The PDK used here is ASAP7 with modified .lib files: the timing, capacitance and power values were changed, while the .lef, .gds and wire RC files are unchanged. All results below are for the modified .lib, and differ from what the original PDK gives.

**config.mk**
```make
export PLATFORM = asap7
export DESIGN_NAME = wheel_velocity_estimator
export DESIGN_NICKNAME = d
export VERILOG_FILES = /design/src/rtl/odom_pkg.sv /design/src/rtl/wheel_velocity_estimator_quad_decoder.sv /design/src/rtl/wheel_velocity_estimator.sv
export SDC_FILE = /design/constraint.sdc
export NUM_CORES = 1
export LEC_CHECK = 0
export BUFFER_PORTS_ARGS = -buffer_cell BUFx4_ASAP7_75t_R
export CAP_MARGIN = 20
export CORE_MARGIN = 1
export CORE_UTILIZATION = 56
export CORNER = WC
export DETAILED_ROUTE_END_ITERATION = 8
export PLACE_DENSITY = 0.82
export SYNTH_ARGS = -nofsm -noshare
export SYNTH_HDL_FRONTEND = slang
export SYNTH_HIERARCHICAL = 1
export SYNTH_MINIMUM_KEEP_SIZE = 0
export SYNTH_SLANG_ARGS = --single-unit
export WC_NLDM_LIB_FILES = /design/modified/asap7sc7p5t_AO_RVT_SS_nldm_211120.lib /design/modified/asap7sc7p5t_INVBUF_RVT_SS_nldm_220122.lib /design/modified/asap7sc7p5t_OA_RVT_SS_nldm_211120.lib /design/modified/asap7sc7p5t_SIMPLE_RVT_SS_nldm_211120.lib /design/modified/asap7sc7p5t_SEQ_RVT_SS_nldm_220123.lib
```
**constraint.sdc**
```tcl
# times in ps, capacitances in fF
create_clock -name WHEEL_VELOCITY_CLOCK_50 -period 959 [get_ports WHEEL_VELOCITY_CLOCK_50]
set_input_delay 47.95 -clock WHEEL_VELOCITY_CLOCK_50 [delete_from_list [all_inputs] [get_ports WHEEL_VELOCITY_CLOCK_50]]
set_output_delay 47.95 -clock WHEEL_VELOCITY_CLOCK_50 [all_outputs]
set_load 2 [all_outputs]
```
**src/rtl/odom_pkg.sv**
```systemverilog
// Shared odometry definitions: word format defaults, Q15 saturation limits,
// wheel count, the estimator FSM state type and the quadrature phase helper.
package odom_pkg;

  localparam int ODOM_DATAWIDTH_N  = 32;
  localparam int ODOM_FRACTIONAL_Q = 15;
  localparam int NUM_WHEELS        = 4;

  // Limits of a signed Q(32,15) word.
  localparam logic signed [31:0] Q15_SAT_MAX = 32'sh7FFF_FFFF;
  localparam logic signed [31:0] Q15_SAT_MIN = 32'sh8000_0000;

  // Cycles after reset release during which the decoders only track inputs.
  localparam logic [1:0] PRIME_CYCLES = 2'd3;

  typedef enum logic [1:0] {
    ST_IDLE = 2'd0,
    ST_MUL  = 2'd1,
    ST_LOAD = 2'd2
  } wve_state_e;

  // Maps a Gray-coded {A,B} pair onto a linear phase 0..3 so that a forward
  // step (00->01->11->10->00) is always +1 modulo 4.
  function automatic logic [1:0] quad_phase(input logic [1:0] ab);
    quad_phase = {ab[1], ab[1] ^ ab[0]};
  endfunction

endpackage

```
**src/rtl/wheel_velocity_estimator_quad_decoder.sv**
```systemverilog
// One x4 quadrature channel: input synchronizer, priming, transition decode,
// saturating signed edge counter with snapshot/clear, and sticky error flag.
module quad_decoder
  import odom_pkg::*;
#(
  parameter int COUNT_WIDTH = 16,
  parameter bit INVERT      = 1'b0
) (
  input  logic                          clk,
  input  logic                          rst,
  input  logic                          enc_a,
  input  logic                          enc_b,
  input  logic                          snap,
  output logic signed [COUNT_WIDTH-1:0] snap_count,
  output logic                          err
);

  localparam logic signed [COUNT_WIDTH-1:0] CNT_MAX = {1'b0, {(COUNT_WIDTH-1){1'b1}}};
  localparam logic signed [COUNT_WIDTH-1:0] CNT_MIN = -CNT_MAX;

  logic [1:0]                   sync1_q, sync1_d;
  logic [1:0]                   sync2_q, sync2_d;
  logic [1:0]                   prev_q,  prev_d;
  logic [1:0]                   prime_q, prime_d;
  logic signed [COUNT_WIDTH-1:0] count_q, count_d;
  logic signed [COUNT_WIDTH-1:0] snap_q,  snap_d;
  logic                         err_q,   err_d;

  logic [1:0]                   delta_s;
  logic signed [1:0]            raw_step_s;
  logic signed [1:0]            step_s;
  logic                         illegal_s;
  logic signed [COUNT_WIDTH-1:0] count_inc_s;

  // Next-state logic: synchronize, decode the phase change, update the counter.
  always_comb begin
    sync1_d    = {enc_a, enc_b};
    sync2_d    = sync1_q;
    prev_d     = sync2_q;
    prime_d    = prime_q;
    delta_s    = quad_phase(sync2_q) - quad_phase(prev_q);
    raw_step_s = 2'sd0;
    illegal_s  = 1'b0;

    if (prime_q < PRIME_CYCLES) begin
      // Synchronizer still filling: let prev follow without counting.
      prime_d = prime_q + 2'd1;
    end else begin
      prime_d = prime_q;
      case (delta_s)
        2'd1:    raw_step_s = 2'sd1;
        2'd3:    raw_step_s = -2'sd1;
        2'd2:    illegal_s  = 1'b1;
        default: raw_step_s = 2'sd0;
      endcase
    end

    if (INVERT) begin
      step_s = -raw_step_s;
    end else begin
      step_s = raw_step_s;
    end

    if (step_s == 2'sd1) begin
      if (count_q != CNT_MAX) begin
        count_inc_s = count_q + COUNT_WIDTH'(1);
      end else begin
        count_inc_s = count_q;
      end
    end else if (step_s == -2'sd1) begin
      if (count_q != CNT_MIN) begin
        count_inc_s = count_q - COUNT_WIDTH'(1);
      end else begin
        count_inc_s = count_q;
      end
    end else begin
      count_inc_s = count_q;
    end

    // The edge decoded in the snapshot cycle still belongs to the old window.
    if (snap) begin
      snap_d  = count_inc_s;
      count_d = {COUNT_WIDTH{1'b0}};
    end else begin
      snap_d  = snap_q;
      count_d = count_inc_s;
    end

    err_d = err_q | illegal_s;
  end

  // State registers with synchronous reset.
  always_ff @(posedge clk) begin
    if (rst) begin
      sync1_q <= 2'b00;
      sync2_q <= 2'b00;
      prev_q  <= 2'b00;
      prime_q <= 2'd0;
      count_q <= {COUNT_WIDTH{1'b0}};
      snap_q  <= {COUNT_WIDTH{1'b0}};
      err_q   <= 1'b0;
    end else begin
      sync1_q <= sync1_d;
      sync2_q <= sync2_d;
      prev_q  <= prev_d;
      prime_q <= prime_d;
      count_q <= count_d;
      snap_q  <= snap_d;
      err_q   <= err_d;
    end
  end

  assign snap_count = snap_q;
  assign err        = err_q;

endmodule

```
**src/rtl/wheel_velocity_estimator.sv**
```systemverilog
// Four-wheel velocity front end: per-wheel quadrature counting over a fixed
// window, then one shared multiplier converts counts to rad/s in Q(32,15).
module wheel_velocity_estimator
  import odom_pkg::*;
#(
  parameter int           DATAWIDTH_N   = ODOM_DATAWIDTH_N,
  parameter int           FRACTIONAL_Q  = ODOM_FRACTIONAL_Q,
  parameter int           SAMPLE_CYCLES = 500000,
  parameter int           COUNT_WIDTH   = 16,
  parameter int           SCALE_K       = 13762,
  parameter logic [3:0]   DIR_INVERT    = 4'b0000
) (
  input  logic                   WHEEL_VELOCITY_CLOCK_50,
  input  logic                   WHEEL_VELOCITY_Reset_InHigh,
  input  logic [3:0]             WHEEL_VELOCITY_ENC_A_InBus,
  input  logic [3:0]             WHEEL_VELOCITY_ENC_B_InBus,
  output logic [DATAWIDTH_N-1:0] WHEEL_VELOCITY_W1_OutBus,
  output logic [DATAWIDTH_N-1:0] WHEEL_VELOCITY_W2_OutBus,
  output logic [DATAWIDTH_N-1:0] WHEEL_VELOCITY_W3_OutBus,
  output logic [DATAWIDTH_N-1:0] WHEEL_VELOCITY_W4_OutBus,
  output logic                   WHEEL_VELOCITY_VALID_Out,
  output logic [3:0]             WHEEL_VELOCITY_ERR_OutBus
);

  // Product wide enough for count x K (K < 2^17) and for the output limits.
  localparam int PROD_W = (COUNT_WIDTH + 18 > DATAWIDTH_N + 1) ? COUNT_WIDTH + 18
                                                               : DATAWIDTH_N + 1;
  localparam int WIN_W  = $clog2(SAMPLE_CYCLES);
  localparam int IDX_W  = $clog2(NUM_WHEELS);

  localparam logic [WIN_W-1:0]         WIN_LAST = WIN_W'(SAMPLE_CYCLES - 1);
  localparam logic signed [PROD_W-1:0] SCALE_S  = PROD_W'(SCALE_K);
  localparam logic signed [PROD_W-1:0] SAT_MAX  = PROD_W'(Q15_SAT_MAX);
  localparam logic signed [PROD_W-1:0] SAT_MIN  = PROD_W'(Q15_SAT_MIN);

  if (SAMPLE_CYCLES < 8 || DATAWIDTH_N != ODOM_DATAWIDTH_N ||
      FRACTIONAL_Q != ODOM_FRACTIONAL_Q || SCALE_K >= 131072 || SCALE_K < 0) begin : g_bad_params
    $error("wheel_velocity_estimator: unsupported parameter set");
  end

  logic                           clk;
  logic                           rst;
  logic [WIN_W-1:0]               win_q, win_d;
  logic                           snap_s;
  logic signed [COUNT_WIDTH-1:0]  snap_cnt_s [NUM_WHEELS];
  logic [3:0]                     err_s;

  wve_state_e                     state_q;
  logic [IDX_W-1:0]               idx_q;
  logic signed [DATAWIDTH_N-1:0]  staging_q [NUM_WHEELS];
  logic [DATAWIDTH_N-1:0]         w_q [NUM_WHEELS];
  logic                           valid_q;

  logic signed [PROD_W-1:0]       mul_a_s;
  logic signed [PROD_W-1:0]       prod_s;
  logic signed [DATAWIDTH_N-1:0]  mul_sat_s;

  assign clk = WHEEL_VELOCITY_CLOCK_50;
  assign rst = WHEEL_VELOCITY_Reset_InHigh;

  // Window counter next state; the last count of a window is the snapshot cycle.
  always_comb begin
    if (win_q == WIN_LAST) begin
      win_d  = {WIN_W{1'b0}};
      snap_s = 1'b1;
    end else begin
      win_d  = win_q + WIN_W'(1);
      snap_s = 1'b0;
    end
  end

  // Window counter register.
  always_ff @(posedge clk) begin
    if (rst) begin
      win_q <= {WIN_W{1'b0}};
    end else begin
      win_q <= win_d;
    end
  end

  for (genvar i = 0; i < NUM_WHEELS; i++) begin : g_dec
    quad_decoder #(
      .COUNT_WIDTH (COUNT_WIDTH),
      .INVERT      (DIR_INVERT[i])
    ) u_dec (
      .clk        (clk),
      .rst        (rst),
      .enc_a      (WHEEL_VELOCITY_ENC_A_InBus[i]),
      .enc_b      (WHEEL_VELOCITY_ENC_B_InBus[i]),
      .snap       (snap_s),
      .snap_count (snap_cnt_s[i]),
      .err        (err_s[i])
    );
  end

  // Shared multiplier: count is an integer and K is Q15, so the product is
  // already Q15; only saturation to the output word is needed.
  always_comb begin
    mul_a_s = PROD_W'(snap_cnt_s[idx_q]);
    prod_s  = mul_a_s * SCALE_S;
    if (prod_s > SAT_MAX) begin
      mul_sat_s = Q15_SAT_MAX;
    end else if (prod_s < SAT_MIN) begin
      mul_sat_s = Q15_SAT_MIN;
    end else begin
      mul_sat_s = prod_s[DATAWIDTH_N-1:0];
    end
  end

  // Conversion FSM: four multiply cycles, then all outputs update together.
  // Outputs and VALID are loaded on the MUL->LOAD edge so they are visible
  // during the LOAD cycle.
  always_ff @(posedge clk) begin
    if (rst) begin
      state_q <= ST_IDLE;
      idx_q   <= {IDX_W{1'b0}};
      valid_q <= 1'b0;
      for (int i = 0; i < NUM_WHEELS; i++) begin
        staging_q[i] <= {DATAWIDTH_N{1'b0}};
        w_q[i]       <= {DATAWIDTH_N{1'b0}};
      end
    end else begin
      valid_q <= 1'b0;
      case (state_q)
        ST_IDLE: begin
          idx_q <= {IDX_W{1'b0}};
          if (snap_s) begin
            state_q <= ST_MUL;
          end
        end
        ST_MUL: begin
          staging_q[idx_q] <= mul_sat_s;
          if (idx_q == IDX_W'(NUM_WHEELS - 1)) begin
            for (int i = 0; i < NUM_WHEELS - 1; i++) begin
              w_q[i] <= staging_q[i];
            end
            w_q[NUM_WHEELS-1] <= mul_sat_s;
            valid_q           <= 1'b1;
            state_q           <= ST_LOAD;
          end else begin
            idx_q <= idx_q + IDX_W'(1);
          end
        end
        ST_LOAD: begin
          state_q <= ST_IDLE;
        end
        default: begin
          state_q <= ST_IDLE;
        end
      endcase
    end
  end

  assign WHEEL_VELOCITY_W1_OutBus  = w_q[0];
  assign WHEEL_VELOCITY_W2_OutBus  = w_q[1];
  assign WHEEL_VELOCITY_W3_OutBus  = w_q[2];
  assign WHEEL_VELOCITY_W4_OutBus  = w_q[3];
  assign WHEEL_VELOCITY_VALID_Out  = valid_q;
  assign WHEEL_VELOCITY_ERR_OutBus = err_s;

endmodule
```
**asap7_excerpts/config.mk**
```make
# From asap7/config.mk (excerpt)
# A value set with ?= is a default, which the design's own settings replace.
export DONT_USE_CELLS          = *x1p*_ASAP7* *xp*_ASAP7*
export DONT_USE_CELLS          += SDF* ICG*
export IO_PLACER_H             ?= M4
export IO_PLACER_V             ?= M5
export MIN_ROUTING_LAYER       ?= M2
export MIN_CLK_ROUTING_LAYER   ?= M4
export MAX_ROUTING_LAYER       ?= M7
```
**asap7_excerpts/tech.lef**
```lef
# From asap7/lef/asap7_tech_1x_201209.lef (excerpt)
LAYER M1
  TYPE ROUTING ;
  DIRECTION VERTICAL ;
  PITCH 0.036 ;
  WIDTH 0.018 ;
END M1
LAYER M2
  TYPE ROUTING ;
  DIRECTION HORIZONTAL ;
  WIDTH 0.018 ;
  PITCH 0.045 0.036 ;
END M2
LAYER M3
  TYPE ROUTING ;
  DIRECTION VERTICAL ;
  PITCH 0.036 ;
  WIDTH 0.018 ;
END M3
LAYER M4
  TYPE ROUTING ;
  DIRECTION HORIZONTAL ;
  PITCH 0.048 ;
  WIDTH 0.024 ;
END M4
LAYER M5
  TYPE ROUTING ;
  DIRECTION VERTICAL ;
  PITCH 0.048 ;
  WIDTH 0.024 ;
END M5
LAYER M6
  TYPE ROUTING ;
  DIRECTION HORIZONTAL ;
  PITCH 0.064 ;
  WIDTH 0.032 ;
END M6
LAYER M7
  TYPE ROUTING ;
  DIRECTION VERTICAL ;
  PITCH 0.064 ;
  WIDTH 0.032 ;
  TYPE ROUTING ;
  DIRECTION VERTICAL ;
END M7
# From asap7/lef/asap7sc7p5t_28_R_1x_220121a.lef (excerpt)
SITE asap7sc7p5t
  CLASS CORE ;
  SIZE 0.054 BY 0.270 ;
END asap7sc7p5t
```
**asap7_excerpts/setRC.tcl**
```tcl
# From asap7/setRC.tcl (excerpt)
# kohm/um and fF/um, for estimates until the routed wires are extracted.
set_layer_rc -layer M2 -resistance 4.62311E-02 -capacitance 1.84542E-01
set_layer_rc -layer M3 -resistance 3.63251E-02 -capacitance 1.53955E-01
set_layer_rc -layer M4 -resistance 2.03083E-02 -capacitance 1.89434E-01
set_layer_rc -layer M5 -resistance 1.93005E-02 -capacitance 1.71593E-01
set_layer_rc -layer M6 -resistance 1.18619E-02 -capacitance 1.76146E-01
set_layer_rc -layer M7 -resistance 1.25311E-02 -capacitance 1.47030E-01
set_wire_rc -signal -resistance 3.23151E-02 -capacitance 1.73323E-01
set_wire_rc -clock -resistance 5.13971E-02 -capacitance 1.44549E-01
```
**asap7_excerpts/modified/cells.lib**
```liberty
/* modified .lib: these are not the original PDK's values */
/* An excerpt, not the whole library; the values are the modified ones that the flow read. Cells:
   for some kinds of gate, the type with the most total area after synthesis of the first run. It
   also covers part of the worst setup path after synthesis of the first run. Some of that path's
   arcs have their delay table, with only the index points near the path's slews and loads. Where
   several tables fit an arc's edges, the slowest sets its delay; tables that set no delay on this
   path are left out. Further tables are examples, with their first few index points only. Units and
   nominal conditions, the same in each file, are given once. Everything else is left out. */
/* /design/modified/asap7sc7p5t_AO_RVT_SS_nldm_211120.lib (modified) */
library (asap7sc7p5t_AO_RVT_SS_nldm_211120) {
  delay_model : table_lookup;
  capacitive_load_unit (1,ff);
  leakage_power_unit : "1pW";
  time_unit : "1ps";
  voltage_unit : "1V";
  nom_voltage : 0.63;
  lu_table_template (delay_template_7x7_x1) {
    variable_1 : input_net_transition;
    variable_2 : total_output_net_capacitance;
  }
  cell (AO21x1_ASAP7_75t_R) {
    area : 0.08748;
    leakage_power () {
      value : 1531.75;
    }
    pin (Y) {
      direction : output;
      function : "(A1 * A2) + (B)";
      max_capacitance : 46.08;
    }
    pin (A1) {
      direction : input;
      capacitance : 0.360154;
    }
    pin (A2) {
      direction : input;
      capacitance : 0.369776;
    }
    pin (B) {
      direction : input;
      capacitance : 0.370399;
    }
  }
  cell (AOI211x1_ASAP7_75t_R) {
    area : 0.17496;
    pin (Y) {
      direction : output;
      function : "(!A1 * !B * !C) + (!A2 * !B * !C)";
      max_capacitance : 46.08;
      timing () {
        related_pin : "C";
        timing_sense : negative_unate;
        timing_type : combinational;
        when : "(!A1 * A2 * !B)";
        cell_fall (delay_template_7x7_x1) {
          index_1 ("5, 10");
          index_2 ("0.72, 1.44");
          values ( \
            "6.44013, 8.70275", \
            "7.52866, 9.82719" \
          );
        }
      }
    }
    pin (A1) {
      direction : input;
      capacitance : 0.532512;
    }
    pin (A2) {
      direction : input;
      capacitance : 0.590003;
    }
    pin (B) {
      direction : input;
      capacitance : 0.574081;
    }
    pin (C) {
      direction : input;
      capacitance : 0.633086;
    }
  }
}
/* /design/modified/asap7sc7p5t_INVBUF_RVT_SS_nldm_220122.lib (modified) */
library (asap7sc7p5t_INVBUF_RVT_SS_nldm_211120) {
  lu_table_template (delay_template_7x7_x1) {
    variable_1 : input_net_transition;
    variable_2 : total_output_net_capacitance;
  }
  power_lut_template (power_template_7x7_x1) {
    variable_1 : input_transition_time;
    variable_2 : total_output_net_capacitance;
  }
  cell (BUFx2_ASAP7_75t_R) {
    area : 0.0729;
    leakage_power () {
      value : 1621.87;
    }
    pin (Y) {
      direction : output;
      function : "A";
      max_capacitance : 92.16;
      timing () {
        related_pin : "A";
        timing_sense : positive_unate;
        timing_type : combinational;
        cell_fall (delay_template_7x7_x1) {
          index_1 ("5, 10, 20, 40, 80");
          index_2 ("2.88, 5.76");
          values ( \
            "19.7258, 24.5445", \
            "20.7244, 25.55", \
            "22.9403, 27.7594", \
            "27.2338, 32.0337", \
            "34.1911, 39.1758" \
          );
        }
      }
    }
    pin (A) {
      direction : input;
      capacitance : 0.48624;
    }
  }
  cell (INVx1_ASAP7_75t_R) {
    area : 0.04374;
    leakage_power () {
      value : 1060.74;
    }
    pin (Y) {
      direction : output;
      function : "!A";
      max_capacitance : 46.08;
      timing () {
        related_pin : "A";
        timing_sense : negative_unate;
        timing_type : combinational;
        cell_rise (delay_template_7x7_x1) {
          index_1 ("20, 40");
          index_2 ("2.88, 5.76, 11.52, 23.04");
          values ( \
            "14.951, 24.3287, 43.0877, 80.6392", \
            "18.822, 28.2269, 46.9288, 84.3433" \
          );
        }
      }
      internal_power () {
        related_pin : "A";
        rise_power (power_template_7x7_x1) {
          index_1 ("5, 10, 20");
          index_2 ("0.72, 1.44, 2.88");
          values ( \
            "0.186963, 0.189849, 0.191901", \
            "0.181618, 0.185732, 0.188151", \
            "0.175494, 0.178339, 0.181369" \
          );
        }
      }
    }
    pin (A) {
      direction : input;
      capacitance : 0.555615;
    }
  }
}
/* /design/modified/asap7sc7p5t_OA_RVT_SS_nldm_211120.lib (modified) */
library (asap7sc7p5t_OA_RVT_SS_nldm_211120) {
  lu_table_template (delay_template_7x7_x1) {
    variable_1 : input_net_transition;
    variable_2 : total_output_net_capacitance;
  }
  power_lut_template (power_template_7x7_x1) {
    variable_1 : input_transition_time;
    variable_2 : total_output_net_capacitance;
  }
  cell (OA211x2_ASAP7_75t_R) {
    area : 0.11664;
    pin (Y) {
      direction : output;
      function : "(A1 * B * C) + (A2 * B * C)";
      max_capacitance : 92.16;
      timing () {
        related_pin : "A1";
        timing_sense : positive_unate;
        timing_type : combinational;
        cell_rise (delay_template_7x7_x1) {
          index_1 ("20, 40");
          index_2 ("1.44, 2.88");
          values ( \
            "31.2152, 36.0455", \
            "35.9181, 40.6972" \
          );
        }
      }
    }
    pin (A1) {
      direction : input;
      capacitance : 0.452518;
    }
    pin (A2) {
      direction : input;
      capacitance : 0.481403;
    }
    pin (B) {
      direction : input;
      capacitance : 0.364942;
    }
    pin (C) {
      direction : input;
      capacitance : 0.375156;
    }
  }
  cell (OAI22x1_ASAP7_75t_R) {
    area : 0.1458;
    leakage_power () {
      value : 2047.76;
    }
    pin (Y) {
      direction : output;
      function : "(!A1 * !A2) + (!B1 * !B2)";
      max_capacitance : 46.08;
      internal_power () {
        related_pin : "B2";
        when : "(!A1 * A2 * !B1)";
        rise_power (power_template_7x7_x1) {
          index_1 ("5, 10, 20");
          index_2 ("0.72, 1.44");
          values ( \
            "0.462375, 0.463839", \
            "0.456737, 0.457486", \
            "0.452022, 0.450425" \
          );
        }
      }
    }
    pin (A1) {
      direction : input;
      capacitance : 0.986373;
    }
    pin (A2) {
      direction : input;
      capacitance : 1.12479;
    }
    pin (B1) {
      direction : input;
      capacitance : 0.900174;
    }
    pin (B2) {
      direction : input;
      capacitance : 1.03847;
    }
  }
}
/* /design/modified/asap7sc7p5t_SIMPLE_RVT_SS_nldm_211120.lib (modified) */
library (asap7sc7p5t_SIMPLE_RVT_SS_nldm_211120) {
  lu_table_template (delay_template_7x7_x1) {
    variable_1 : input_net_transition;
    variable_2 : total_output_net_capacitance;
  }
  cell (AND2x2_ASAP7_75t_R) {
    area : 0.08748;
    leakage_power () {
      value : 3500.61;
    }
    pin (Y) {
      direction : output;
      function : "(A * B)";
      max_capacitance : 92.16;
      timing () {
        related_pin : "A";
        timing_sense : positive_unate;
        timing_type : combinational;
        cell_rise (delay_template_7x7_x1) {
          index_1 ("5, 10");
          index_2 ("1.44, 2.88, 5.76");
          values ( \
            "17.5656, 21.0877, 27.2912", \
            "18.4508, 21.9711, 28.1789" \
          );
        }
      }
    }
    pin (A) {
      direction : input;
      capacitance : 0.393796;
    }
    pin (B) {
      direction : input;
      capacitance : 0.431541;
    }
  }
  cell (FAx1_ASAP7_75t_R) {
    area : 0.20412;
    leakage_power () {
      value : 2241.77;
    }
    pin (CON) {
      direction : output;
      function : "(!A * !B) + (!A * !CI) + (!B * !CI)";
      max_capacitance : 46.08;
    }
    pin (SN) {
      direction : output;
      function : "(A * B * !CI) + (A * !B * CI) + (!A * B * CI) + (!A * !B * !CI)";
      max_capacitance : 46.08;
      timing () {
        related_pin : "B";
        timing_sense : positive_unate;
        timing_type : combinational;
        when : "(A * !CI)";
        cell_fall (delay_template_7x7_x1) {
          index_1 ("5, 10, 20, 40");
          index_2 ("1.44, 2.88");
          values ( \
            "57.9594, 89.7155", \
            "59.1245, 90.9558", \
            "61.166, 93.0713", \
            "64.726, 96.9002" \
          );
        }
      }
    }
    pin (A) {
      direction : input;
      capacitance : 1.31151;
    }
    pin (B) {
      direction : input;
      capacitance : 1.43502;
    }
    pin (CI) {
      direction : input;
      capacitance : 1.08896;
    }
  }
  cell (NAND2x1_ASAP7_75t_R) {
    area : 0.08748;
    leakage_power () {
      value : 1019.9;
    }
    pin (Y) {
      direction : output;
      function : "(!A) + (!B)";
      max_capacitance : 46.08;
    }
    pin (A) {
      direction : input;
      capacitance : 0.610433;
    }
    pin (B) {
      direction : input;
      capacitance : 0.610133;
    }
  }
  cell (NAND3x1_ASAP7_75t_R) {
    area : 0.16038;
    pin (Y) {
      direction : output;
      function : "(!A) + (!B) + (!C)";
      max_capacitance : 46.08;
      timing () {
        related_pin : "B";
        timing_sense : negative_unate;
        timing_type : combinational;
        cell_rise (delay_template_7x7_x1) {
          index_1 ("10, 20");
          index_2 ("0.72, 1.44, 2.88");
          values ( \
            "14.7941, 18.4371, 25.651", \
            "17.3352, 21.0416, 28.3374" \
          );
        }
      }
    }
    pin (A) {
      direction : input;
      capacitance : 0.795498;
    }
    pin (B) {
      direction : input;
      capacitance : 0.772933;
    }
    pin (C) {
      direction : input;
      capacitance : 0.738725;
    }
  }
  cell (NOR2x1_ASAP7_75t_R) {
    area : 0.08748;
    leakage_power () {
      value : 1190.23;
    }
    pin (Y) {
      direction : output;
      function : "(!A * !B)";
      max_capacitance : 46.08;
      timing () {
        related_pin : "A";
        timing_sense : negative_unate;
        timing_type : combinational;
        cell_fall (delay_template_7x7_x1) {
          index_1 ("10, 20, 40");
          index_2 ("2.88, 5.76, 11.52");
          values ( \
            "21.8643, 34.39, 59.1817", \
            "25.1456, 37.6943, 62.6025", \
            "32.0046, 44.3796, 69.3221" \
          );
        }
      }
    }
    pin (A) {
      direction : input;
      capacitance : 0.761566;
    }
    pin (B) {
      direction : input;
      capacitance : 0.77408;
    }
  }
  cell (OR3x1_ASAP7_75t_R) {
    area : 0.08748;
    leakage_power () {
      value : 1021.48;
    }
    pin (Y) {
      direction : output;
      function : "(A) + (B) + (C)";
      max_capacitance : 46.08;
      timing () {
        related_pin : "B";
        timing_sense : positive_unate;
        timing_type : combinational;
        cell_fall (delay_template_7x7_x1) {
          index_1 ("10, 20");
          index_2 ("0.72, 1.44");
          values ( \
            "31.7678, 35.7934", \
            "33.3022, 37.3318" \
          );
        }
      }
    }
    pin (A) {
      direction : input;
      capacitance : 0.477786;
    }
    pin (B) {
      direction : input;
      capacitance : 0.444486;
    }
    pin (C) {
      direction : input;
      capacitance : 0.444939;
    }
  }
  cell (TIELOx1_ASAP7_75t_R) {
    area : 0.04374;
    leakage_power () {
      value : 1.76969;
    }
    pin (L) {
      direction : output;
      function : "0";
    }
  }
  cell (XNOR2x2_ASAP7_75t_R) {
    area : 0.16038;
    leakage_power () {
      value : 3345.56;
    }
    pin (Y) {
      direction : output;
      function : "(A * B) + (!A * !B)";
      max_capacitance : 92.16;
      timing () {
        related_pin : "A";
        timing_sense : negative_unate;
        timing_type : combinational;
        when : "!B";
        cell_fall (delay_template_7x7_x1) {
          index_1 ("20, 40, 80");
          index_2 ("1.44, 2.88");
          values ( \
            "51.4844, 56.6094", \
            "57.154, 62.2665", \
            "65.2606, 70.4059" \
          );
        }
      }
    }
    pin (A) {
      direction : input;
      capacitance : 0.595446;
    }
    pin (B) {
      direction : input;
      capacitance : 0.566802;
    }
  }
}
/* /design/modified/asap7sc7p5t_SEQ_RVT_SS_nldm_220123.lib (modified) */
library (asap7sc7p5t_SEQ_RVT_SS_nldm_220123) {
  lu_table_template (delay_template_7x7) {
    variable_1 : input_net_transition;
    variable_2 : total_output_net_capacitance;
  }
  power_lut_template (passive_power_template_7x1) {
    variable_1 : input_transition_time;
  }
  cell (DFFHQNx1_ASAP7_75t_R) {
    area : 0.2916;
    leakage_power () {
      value : 2644.52;
    }
    pin (QN) {
      direction : output;
      function : "IQN";
      max_capacitance : 46.08;
      timing () {
        related_pin : "CLK";
        timing_sense : non_unate;
        timing_type : rising_edge;
        cell_rise (delay_template_7x7) {
          index_1 ("5, 10, 20");
          index_2 ("1.44, 2.88, 5.76, 11.52");
          values ( \
            "42.0941, 48.9757, 60.5869, 81.4864", \
            "43.0851, 49.97, 61.5791, 82.4802", \
            "45.1065, 51.9888, 63.6026, 84.4993" \
          );
        }
      }
    }
    pin (CLK) {
      direction : input;
      capacitance : 0.428772;
      internal_power () {
        when : "(!D * !QN)";
        fall_power (passive_power_template_7x1) {
          index_1 ("5, 10");
          values ( \
            "0.807831, 0.804066" \
          );
        }
      }
    }
    pin (D) {
      direction : input;
      capacitance : 0.503737;
    }
    ff (IQN,IQNN) {
      clocked_on : "CLK";
      next_state : "!D";
    }
  }
}
```
Results with the modified .lib:
Use of the excerpt's cells after synthesis of the first run --
Cells by type:
- DFFHQNx1 | count 391, area 114.016 sq um
- OAI22x1 | count 195, area 28.431 sq um
- INVx1 | count 343, area 15.003 sq um
- XNOR2x2 | count 86, area 13.793 sq um
- NAND2x1 | count 150, area 13.122 sq um
- BUFx2 | count 161, area 11.737 sq um
- FAx1 | count 57, area 11.635 sq um
- AND2x2 | count 129, area 11.285 sq um
- NOR2x1 | count 114, area 9.973 sq um
- OA211x2 | count 66, area 7.698 sq um
- OR3x1 | count 86, area 7.523 sq um
- AO21x1 | count 67, area 5.861 sq um
- AOI211x1 | count 12, area 2.100 sq um
- NAND3x1 | count 2, area 0.321 sq um
- TIELOx1 | count 1, area 0.044 sq um
- other types (33) | count 669, area 81.998 sq um
- all cells | count 2529, area 334.538 sq um

Slew, load and delay along the worst setup path after synthesis of the first run --
OpenSTA, ideal clock, no wires.
Launch: kind reg-to-reg, clock arrival at the launching flip-flop 0.0 ps
Arcs:
- DFFHQNx1 | pins CLK -> QN, transitions rise -> rise, slew at the input 0.0 ps, fanout 7, load 4.60 fF, arc delay 54.9 ps, output arrival 54.9 ps
- BUFx6f | pins A -> Y, transitions rise -> rise, slew at the input 44.9 ps, fanout 10, load 4.96 fF, arc delay 22.3 ps, output arrival 77.2 ps
- BUFx2 | pins A -> Y, transitions rise -> rise, slew at the input 11.6 ps, fanout 10, load 5.50 fF, arc delay 25.0 ps, output arrival 102.2 ps
- BUFx2 | pins A -> Y, transitions rise -> rise, slew at the input 27.1 ps, fanout 10, load 4.86 fF, arc delay 27.0 ps, output arrival 129.1 ps
- BUFx2 | pins A -> Y, transitions rise -> rise, slew at the input 24.5 ps, fanout 10, load 5.09 fF, arc delay 26.9 ps, output arrival 156.1 ps
- BUFx2 | pins A -> Y, transitions rise -> rise, slew at the input 25.4 ps, fanout 10, load 5.29 fF, arc delay 27.5 ps, output arrival 183.6 ps
- BUFx2 | pins A -> Y, transitions rise -> rise, slew at the input 26.3 ps, fanout 10, load 4.90 fF, arc delay 26.9 ps, output arrival 210.5 ps
- OA211x2 | pins A1 -> Y, transitions rise -> rise, slew at the input 24.7 ps, fanout 1, load 0.74 fF, arc delay 30.0 ps, output arrival 240.5 ps
- NOR2x1 | pins A -> Y, transitions rise -> fall, slew at the input 13.1 ps, fanout 5, load 2.94 fF, arc delay 23.2 ps, output arrival 263.6 ps
- INVx1 | pins A -> Y, transitions fall -> rise, slew at the input 33.0 ps, fanout 10, load 9.84 fF, arc delay 40.1 ps, output arrival 303.7 ps
- FAx1 | pins A -> SN, transitions rise -> rise, slew at the input 72.9 ps, fanout 3, load 1.51 fF, arc delay 66.0 ps, output arrival 369.8 ps
- XNOR2x2 | pins A -> Y, transitions rise -> fall, slew at the input 68.0 ps, fanout 2, load 0.85 fF, arc delay 60.7 ps, output arrival 430.5 ps
- [10 not listed]
- FAx1 | pins B -> SN, transitions fall -> fall, slew at the input 14.3 ps, fanout 5, load 2.36 fF, arc delay 80.5 ps, output arrival 690.9 ps
- BUFx2 | pins A -> Y, transitions fall -> fall, slew at the input 59.8 ps, fanout 10, load 4.84 fF, arc delay 34.0 ps, output arrival 724.9 ps
- OR3x1 | pins B -> Y, transitions fall -> fall, slew at the input 19.7 ps, fanout 1, load 0.28 fF, arc delay 30.8 ps, output arrival 755.7 ps
- AO22x1 | pins B2 -> Y, transitions fall -> fall, slew at the input 10.5 ps, fanout 1, load 0.36 fF, arc delay 21.9 ps, output arrival 777.5 ps
- OA211x2 | pins B -> Y, transitions fall -> fall, slew at the input 8.8 ps, fanout 2, load 1.19 fF, arc delay 39.1 ps, output arrival 816.7 ps
- NAND3x1 | pins B -> Y, transitions fall -> rise, slew at the input 17.2 ps, fanout 5, load 2.44 fF, arc delay 25.3 ps, output arrival 842.0 ps
- OR2x2 | pins A -> Y, transitions rise -> rise, slew at the input 41.7 ps, fanout 1, load 0.63 fF, arc delay 26.8 ps, output arrival 868.8 ps
- AOI211x1 | pins C -> Y, transitions rise -> fall, slew at the input 9.2 ps, fanout 2, load 1.25 fF, arc delay 9.0 ps, output arrival 877.9 ps
- OR5x1 | pins D -> Y, transitions fall -> fall, slew at the input 25.1 ps, fanout 1, load 0.37 fF, arc delay 51.1 ps, output arrival 929.0 ps
- OA211x2 | pins C -> Y, transitions fall -> fall, slew at the input 16.2 ps, fanout 1, load 0.49 fF, arc delay 40.6 ps, output arrival 969.5 ps
- BUFx2 | pins A -> Y, transitions fall -> fall, slew at the input 14.5 ps, fanout 4, load 3.77 fF, arc delay 23.2 ps, output arrival 992.7 ps
- OAI22x1 | pins B1 -> Y, transitions fall -> rise, slew at the input 15.9 ps, fanout 1, load 0.50 fF, arc delay 14.1 ps, output arrival 1006.8 ps
At the end point: arrival time 1006.8 ps, required time 942.5 ps, setup slack -64.3 ps

Results with the modified .lib:
==> results of run 1 <==
Yosys cell counts (2+ instances only):
library cell / instances
AO22x1: 28
OAI22x1: 195
BUFx6f: 13
MAJx2: 23
OR3x1: 86
OA31x2: 10
AO221x1: 12
NAND2x1: 150
AO32x1: 32
OR4x1: 40
AND5x1: 18
NOR3x1: 10
OA211x2: 66
OA22x2: 6
AND4x1: 31
XOR2x2: 77
XOR2x1: 4
BUFx3: 7
XNOR2x2: 86
NOR2x1: 114
BUFx2: 161
OR2x2: 47
DFFHQNx1: 391
AND3x1: 95
AOI21x1: 31
AOI22x1: 5
OA21x2: 58
XNOR2x1: 9
INVx1: 343
OAI21x1: 65
BUFx4f: 4
AOI221x1: 8
NAND3x1: 2
AND2x2: 129
AO31x2: 6
FAx1: 57
OR5x1: 12
AO211x2: 11
AOI211x1: 12
AO21x1: 67
repair_timing:
action,4_1_cts,5_1_grt
setup buffers,0,3
hold buffers,8,0
endpoints found under the hold margin,8,0
endpoints found under the setup margin,0,8
resized for setup,0,1
cells by family (layout without fill, tap and decap cells):
kind of cell,after synthesis,count (layout)
flip-flops,391,391
AO/OA/AOI/OAI,615,615
AND/OR/NAND/NOR,737,737
adder cells (fa/ha/maj),80,80
buffers and inverters,529,563
XOR/XNOR,176,176
other,1,4
where the power goes:
group          internal [mW]  leakage (nW)  switching (mW)
registers              0.698           831         0.00547
clock network          0.170           182           0.131
logic                 0.0287          4000          0.0231
total                  0.897          5010           0.159
worst paths after layout:
check                              start                         to  slack, ps  depth (start not counted)
max                             idx_q[0]           staging_q[0][27]         25                         22
min          WHEEL_VELOCITY_Reset_InHigh  g_dec[3].u_dec/prime_q[1]          6                          2
max reg2reg                     idx_q[0]           staging_q[0][27]         25                         22
min reg2reg              staging_q[2][2]                  w_q[2][2]         30                          1
cell type report:
| class | count | share of cell area (%) |
|---|---|---|
| Clock buffer | 34 | 2.47 |
| Clock inverter | 7 | 0.408 |
| Inverter | 344 | 4.27 |
| Multi-Input combinational cell | 1608 | 54.1 |
| Sequential cell | 391 | 32.3 |
| Tap cell | 180 | 1.49 |
| Tie cell | 4 | 0.0495 |
| Timing Repair Buffer | 178 | 4.99 |
registers in the layout, indices dropped and copies added (netlist names):
register / count
w_q: 116
staging_q: 87
g_dec.u_dec/count_q: 64
g_dec.u_dec/snap_count: 64
win_q: 19
g_dec.u_dec/prev_d: 8
g_dec.u_dec/prev_q: 8
g_dec.u_dec/prime_q: 8
g_dec.u_dec/sync1_q: 8
g_dec.u_dec/err: 4
idx_q: 2
state_q: 2
WHEEL_VELOCITY_VALID_Out: 1
critical path: stages, from the launching register on:
cell and delay [ps]:
DFFHQNx1 46, BUFx3 34, INVx2 31, AO211x2 39, NAND2x1 13, INVx1 27
XNOR2x2 59, FAx1 63, FAx1 54, INVx1 12, FAx1 63, XOR2x2 59
FAx1 60, XOR2x2 62, NAND2x1 18, OR2x2 31, OR4x1 41, OA211x2 43
OR2x2 26, OA211x2 42, OA21x2 28, XNOR2x1 40, OAI22x1 19
per-stage QoR:
stage / cells / instance area, µm² / hold WS [ps] / utilization, % / total power [mW]
3_5_place_dp: 2694 / 342 / 41.0 / 57.7 / 0.774
2_1_floorplan: 2532 / 335 / 40.0 / - / 0.770
4_1_cts: 2743 / 353 / 5.08 / 59.5 / 1.06
6_report: 2746 / 353 / 6.34 / 59.6 / 1.06
5_1_grt: 2746 / 353 / 3.15 / 59.6 / 1.07
3_3_place_gp: 2694 / 342 / 40.5 / 57.7 / 0.774
routing by layer:
layer / up-vias / track usage [%]
M5: 0 / 1.64
M1: 8500 / -
M6: 0 / 0
M7: - / 0
M2: 12600 / 26.0
M4: 131 / 1.69
M3: 1437 / 24.3
==> qor.yml, run 1 <==
yosys-top-cells-area: "DFFHQNx1, OAI22x1, INVx1"
fin_crit_sh_pct: 97.4
slew_violations: 0
wl_m4_um: 641
gp_congestion: 0.599
seq_area_um2: 114
cts_inserted_buffers: 23
wl_m3_mm: 3.50
timing.slew.headroom_pct: 7.14
synthXorXnorAreaFrac_pct: 8.49
area_delta_synth_final_pct: 5.63
final_common_cell: "DFFHQNx1"
arrival_ps: 990
final.setup_skew_ps: 12.4
dr_total_vias: 22600
ioPinCount: 143
synth_area_um2: 335
critPathMaxFanout: 26
grt_usage_pct: 11.1
cts.sinks: 391
ctsLongestPathBuffers: 3
drv_cap: 0
p_leak_nw: 5010
syn_area_per_cell_um2: 0.132
dr.first_iter.drc_count: 681
synth_comb_area_leader: "compound AO/OA/AOI/OAI gates"
async_flop_share_pct: 0
status: "complete, no violations"
layout.nets: 2617
pre_cts_ws_ps: 5.04
multi_input_area_um2: 191
cts_max_level: 1
wire_per_inst_um: 2.44
synth_compound_area_share_pct: 24.0
drcViolationCount: 0
hold_path_class: "input pin to flop"
rsz0062_at_grt: "no"
floorplan.initialDensity_pct: 56.4
clk_pin_slew_ps: 14
path_class: "flop to flop"
yosysSeqAreaShare_pct: 34.1
finalCriticalPeriod_ps: 934
ir_worst_vdd_mv: 1.68
fillers: 2689
finalSetupTns_ps: 0
yosys.area_share.simple_pct: 20.1
syn_inst: 2529
num_rows: 90
firstDrtPassIters: 4
grt_start_max_net_pins: 117
wirelength_mm: 6.71
grt_pass1_vias: 20400
avgViaCountPerCell: 8.24
cts_tree: "done"
die_area_um2: 699
antenna_left: 0
highest_layer: "M5"
end_kind: "flop"
final_cell_mix: "DFFHQNx1, INVx1, OAI22x1"
synthFlopType: "DFFHQNx1"
overflow: 0
clk-insertion-delay-late_ps: 80
grt_pass1_wl_mm: 10.5
startpoint_type: "flop"
setup_slack_ps: 25.3
cts-root-buf: "BUFx8"
drive_gt1_share_pct: 29.3
die_h_um: 26.4
setup_viol: 0
yosys_warnings: 36
ys_ff_latch: 391
dp_hpwl_mm: 5.05
die_w_um: 26.4
drt-m2-wl_mm: 2.43
antenna_cells: 0
synth_adder_area_share_pct: 4.38
worst_slew_pin_slew_ps: 297
p_per_area_nw_per_um2: 3000
coreArea_um2: 593
fmax_mhz: 1070
yosysTopAreaCell: "DFFHQNx1"
port_buffers: 138
hold_viol: 0
crit_required_ps: 1015
synth_cell_types: 48
synth_top_area_share_pct: 34.1
Note: power is estimated with default switching activity, not from simulation.
==> inputs of run 2 (changes only) <==
CORE_ASPECT_RATIO = 1.75   (was not set)
Results with the modified .lib:
==> run 2 against run 1 <==
Hold slack better by 2.8 ps. Clock power down 2%. Count of clock-buffer cells in the layout down 8. Non-clock buffer count up 5. Sequential power about the same. Largest cell class unchanged.
==> qor.yml, run 2 (same netlist as run 1, synthesis figures left out) <==
status: "complete, no violations"
wirelength_mm: 6.85
setup_slack_ps: 23.2
port_buffers: 138
top_usage_layer: "M3"
die_area_um2: 703
cts_tree: "done"
startpoint_type: "flop"
critPathMaxFanout: 61
fin_crit_sh_pct: 97.6
use_m4_pct: 1.40
gp_congestion: 0.618
grtUsagem2_pct: 21.9
m3_usage_pct: 28.1
p_comb_share_pct: 5.4
dp.cells: 2752
grt_pass1_vias: 21000
setup_viol: 0
grt_start_max_net_pins: 89
die_h_um: 34.3
seqPwrFrac_pct: 66.7
layout.nets: 2619
whs_ps: 9.09
drcViolationCount: 0
wire_per_inst_um: 2.44
drv_cap: 0
largest_register_ffs: 116
internal_power_mw: 0.889
cts_max_level: 1
power.switching_mw: 0.160
clk_pin_slew_ps: 15
ir_worst_vdd_mv: 1.51
antenna_cells: 0
grt_pass1_wl_mm: 10.7
cts_inserted_buffers: 20
firstDrtPassIters: 5
grt_usage_pct: 11.5
worst_slew_pin_slew_ps: 265
finalSetupTns_ps: 0
slew_violations: 0
hold_viol: 0
ctsLongestPathBuffers: 3
rsz0062_at_grt: "no"
largest_registers: "w_q (116), staging_q (87)"
fin_cells: 2804
cts.sinks: 391
pre_cts_ws_ps: 14.1
crit_required_ps: 1014
fmax_mhz: 1070
drive_gt1_share_pct: 29.3
arrival_ps: 991
die_w_um: 20.5
p_leak_nw: 5030
antenna_left: 0
overflow: 0
power_frac_clock_pct: 27.9
ioPinCount: 143
area_delta_synth_final_pct: 6.34
dr_total_vias: 22200
p_per_area_nw_per_um2: 2960
regMostFlops: "w_q"
switching_share_pct: 15.2
end_kind: "flop"
finalCriticalPeriod_ps: 936
dr.first_iter.drc_count: 605
final_cell_mix: "DFFHQNx1, INVx1, OAI22x1"
dp_hpwl_mm: 5.35
timing.slew.headroom_pct: 17.2
hold_path_class: "input pin to flop"
coreArea_um2: 592
final_common_cell: "DFFHQNx1"
avgViaCountPerCell: 7.93
num_rows: 119
final.setup_skew_ps: 10.9
fillers: 2859
floorplan.initialDensity_pct: 56.5
cts-root-buf: "BUFx8"
clk-insertion-delay-late_ps: 80
path_class: "flop to flop"
==> run 2: metrics by stage <==
step	cell area [µm²]	total power, mW	util (%)
finish	356	1.05	60.1
global route	356	1.07	60.1
CTS	355	1.06	59.9
detailed placement	344	0.775	58.2
global placement	344	0.774	58.2
floorplan	335	0.770	-
==> run 2: layout make-up <==
cell class / count / area [µm²] / share of cell area, %
clock buffer: 26 / 7.81 / 2.20
clock inverter: 10 / 2.23 / 0.627
inverter: 344 / 15.1 / 4.25
multi-input combinational: 1608 / 191 / 53.7
sequential: 391 / 114 / 32.1
tap: 238 / 6.94 / 1.95
tie: 4 / 0.175 / 0.0492
timing repair buffer: 183 / 18.4 / 5.18
==> run 2: path summary, 6_finish.rpt <==
| check | end | depth (start not counted) | startpoint | slack (ps) |
|---|---|---|---|---|
| min | g_dec[3].u_dec/snap_count[12] | 2 | WHEEL_VELOCITY_Reset_InHigh | 9 |
| max | w_q[3][27] | 24 | idx_q[0] | 23 |
| max reg2reg | w_q[3][27] | 24 | idx_q[0] | 23 |
| min reg2reg | g_dec[3].u_dec/prev_d[0] | 1 | g_dec[3].u_dec/sync1_q[0] | 36 |
==> run 2: repair_timing <==
item | in CTS | in global routing
endpoints found under the setup margin | 0 | 12
hold buffers | 8 | 0
setup buffers | 0 | 7
gates resized for setup | 0 | 1
endpoints found under the hold margin | 8 | 0
==> run 2: routing by layer <==
layer | wire [µm] | up-vias
M2 | 2120 | 12400
M7 | 5 | -
M1 | - | 8495
M3 | 3960 | 1165
M4 | 488 | 146
M5 | 274 | 2
M6 | 0 | 2
==> run 2: worst max-delay path: stages (launching register included) <==
cell	delay, ps
DFFHQNx1	42
BUFx6f	32
NAND2x1	17
OA211x2	39
NOR2x1	19
INVx1	26
FAx1	53
BUFx3	20
XOR2x2	46
FAx1	45
INVx1	12
FAx1	67
XOR2x2	50
FAx1	57
BUFx3	22
XOR2x2	52
NAND2x2	17
OR2x2	31
OR4x1	41
OA211x2	43
OR2x2	26
OA211x2	43
OA21x2	28
XNOR2x1	41
OAI22x1	19
==> run 2: power by group through the flow <==
stage / registers, mW / clock network [mW] / logic, mW
final: 0.703 / 0.295 / 0.0565
after global routing: 0.702 / 0.307 / 0.0581
after CTS: 0.703 / 0.297 / 0.0555
after detailed placement: 0.720 / 0 / 0.0549
after global placement: 0.719 / 0 / 0.0543
after floorplan: 0.718 / 0 / 0.0525
==> inputs of run 3 (changes only) <==
SYNTH_HIERARCHICAL = not set   (was 1)
SYNTH_MINIMUM_KEEP_SIZE = not set   (was 0)
Results with the modified .lib:
==> run 3 against run 2 <==
Area after synthesis is 4.7% lower. Global-route usage is 0.16 points lower. Register-to-register slack improved by 6 ps. Critical endpoint is now staging_q[0][28]. Largest cell class unchanged.
==> qor.yml, run 3 <==
p_per_area_nw_per_um2: 3020
grt_start_max_net_pins: 94
hold_path_class: "input pin to flop"
synthFlopType: "DFFHQNx1"
finalInstanceArea_um2: 338
ioPinCount: 143
startpoint_type: "flop"
holdPathStages: 3
regMostFlops: "w_q"
final.setup_skew_ps: 9.70
synth_top_area_share_pct: 35.7
drive_gt1_share_pct: 32.0
layout.nets: 2490
grt_pass1_vias: 19100
end_kind: "flop"
rrSetupSlack_ps: 29
yosys_warnings: 1
wirelength_mm: 6.46
hold_viol: 0
worst_slew_pin_slew_ps: 284
coreArea_um2: 563
ir_worst_vdd_mv: 1.93
fin_util_pct: 60.0
cts_max_level: 1
dr_total_vias: 20500
highest_layer: "M5"
firstDrtPassIters: 4
area_delta_synth_final_pct: 5.86
async_flop_share_pct: 0
antenna_cells: 0
yosysTopAreaCell: "DFFHQNx1"
dr.first_iter.drc_count: 517
num_rows: 116
synth.most_common_cell: "DFFHQNx1"
ys_ff_latch: 391
slew_violations: 0
rsz0062_at_grt: "no"
setup_viol: 0
post_cts_resize_count: 0
wl_m4_um: 378
cts_inserted_buffers: 20
largest_register_ffs: 116
p_leak_nw: 4930
port_buffers: 138
final_common_cell: "DFFHQNx1"
grt_usage_pct: 11.3
gp_congestion: 0.626
syn_area_per_cell_um2: 0.131
antenna_left: 0
overflow: 0
drt-m2-wl_mm: 1.98
synth_cell_types: 46
yosysSeqAreaShare_pct: 35.7
grt_pass1_wl_mm: 9.97
cts.sinks: 391
crit_required_ps: 1020
critPathMaxFanout: 24
fin_crit_sh_pct: 96.9
cts-root-buf: "BUFx8"
clk-insertion-delay-late_ps: 78
post_dp_cell_area_um2: 328
reg2reg_depth: 21
synth_commonest_cells: "DFFHQNx1, INVx1, BUFx2"
fmax_mhz: 1080
drcViolationCount: 0
die_w_um: 20.0
wl_m3_mm: 3.79
dp_hpwl_mm: 5.08
arrival_ps: 990
ctsLongestPathBuffers: 3
final_cell_mix: "DFFHQNx1, INVx1, NOR2x1"
whs_ps: 11.9
die_area_um2: 673
die_h_um: 33.6
syn_inst: 2427
yosys-top-cells-area: "DFFHQNx1, OAI22x1, XNOR2x2"
cts_tree: "done"
synth_area_um2: 319
timing.slew.headroom_pct: 11.2
path_class: "flop to flop"
largest_registers: "w_q (116), staging_q (87)"
drv_cap: 0
status: "complete, no violations"
clk_pin_slew_ps: 15
wire_per_inst_um: 2.42
avgViaCountPerCell: 7.69
finalCriticalPeriod_ps: 930
floorplan.initialDensity_pct: 56.6
finalSetupTns_ps: 0
run 3: worst max-delay path, cell delays in order, from the launching register on:
cell and delay (ps):
DFFHQNx1 74, BUFx6f 33, INVx1 16, BUFx3 29
AO211x2 27, AND2x2 19, INVx1 23, XNOR2x2 60
FAx1 65, FAx1 56, INVx1 11, FAx1 61
XOR2x2 58, FAx1 80, XOR2x2 70, NAND2x1 22
OR2x2 37, OR2x2 27, OA221x2 35, OA21x2 26
XNOR2x2 47, OA21x2 27
run 3: final cells by class:
cell class,count,area [µm²]
repair buffers,189,18.7
multi-input cells,1526,176
fillers,2624,226
flip-flops and latches,391,114
well taps,232,6.77
tie cells,4,0.175
inverters,291,12.8
clock inverters,6,1.60
clock buffers,29,7.71
run 3: path summary, 6_finish.rpt:
path	from	to
max	idx_q[1]	staging_q[0][28]
min	WHEEL_VELOCITY_ENC_B_InBus[3]	g_dec[3].u_dec.sync1_q[0]
max reg2reg	idx_q[1]	staging_q[0][28]
min reg2reg	staging_q[1][30]	w_q[1][30]
run 3: metrics by stage:
step                power, mW  cells  setup slack, ps
floorplan               0.753   2430             1.19
global placement        0.755   2624             53.5
detailed placement      0.756   2624             34.3
CTS                      1.02   2667             35.5
global route             1.03   2668             2.41
finish                   1.02   2668             29.4
run 3: what timing repair did:
item,in CTS,in global routing
endpoints found under the hold margin,8,0
setup endpoints to repair,0,3
setup buffers,0,1
hold buffers,8,0
run 3: cells by family (layout without fill, tap and decap cells):
logic type | Yosys count | after routing | share of synthesized area, %
buffers and inverters | 509 | 515 | 9.11
other | 1 | 4 | 0.0137
AO/OA/AOI/OAI | 618 | 618 | 23.2
XOR/XNOR | 179 | 179 | 9.04
AND/OR/NAND/NOR | 649 | 649 | 18.3
adder cells (fa/ha/maj) | 80 | 80 | 4.59
flip-flops | 391 | 391 | 35.7
run 3: metal layers:
metal	vias to the layer above	GRT usage (%)
M6	0	0
M2	11500	20.6
M1	7907	-
M4	150	1.31
M5	0	3.75
M7	-	0
M3	984	28.5
run 3: report_power, final:
group / switching, mW / leakage [nW] / total [mW] / internal, mW
sequential: 0.00407 / 831 / 0.700 / 0.695
clock: 0.126 / 164 / 0.280 / 0.153
combinational: 0.0152 / 3940 / 0.0392 / 0.0200
total: 0.146 / 4930 / 1.02 / 0.869
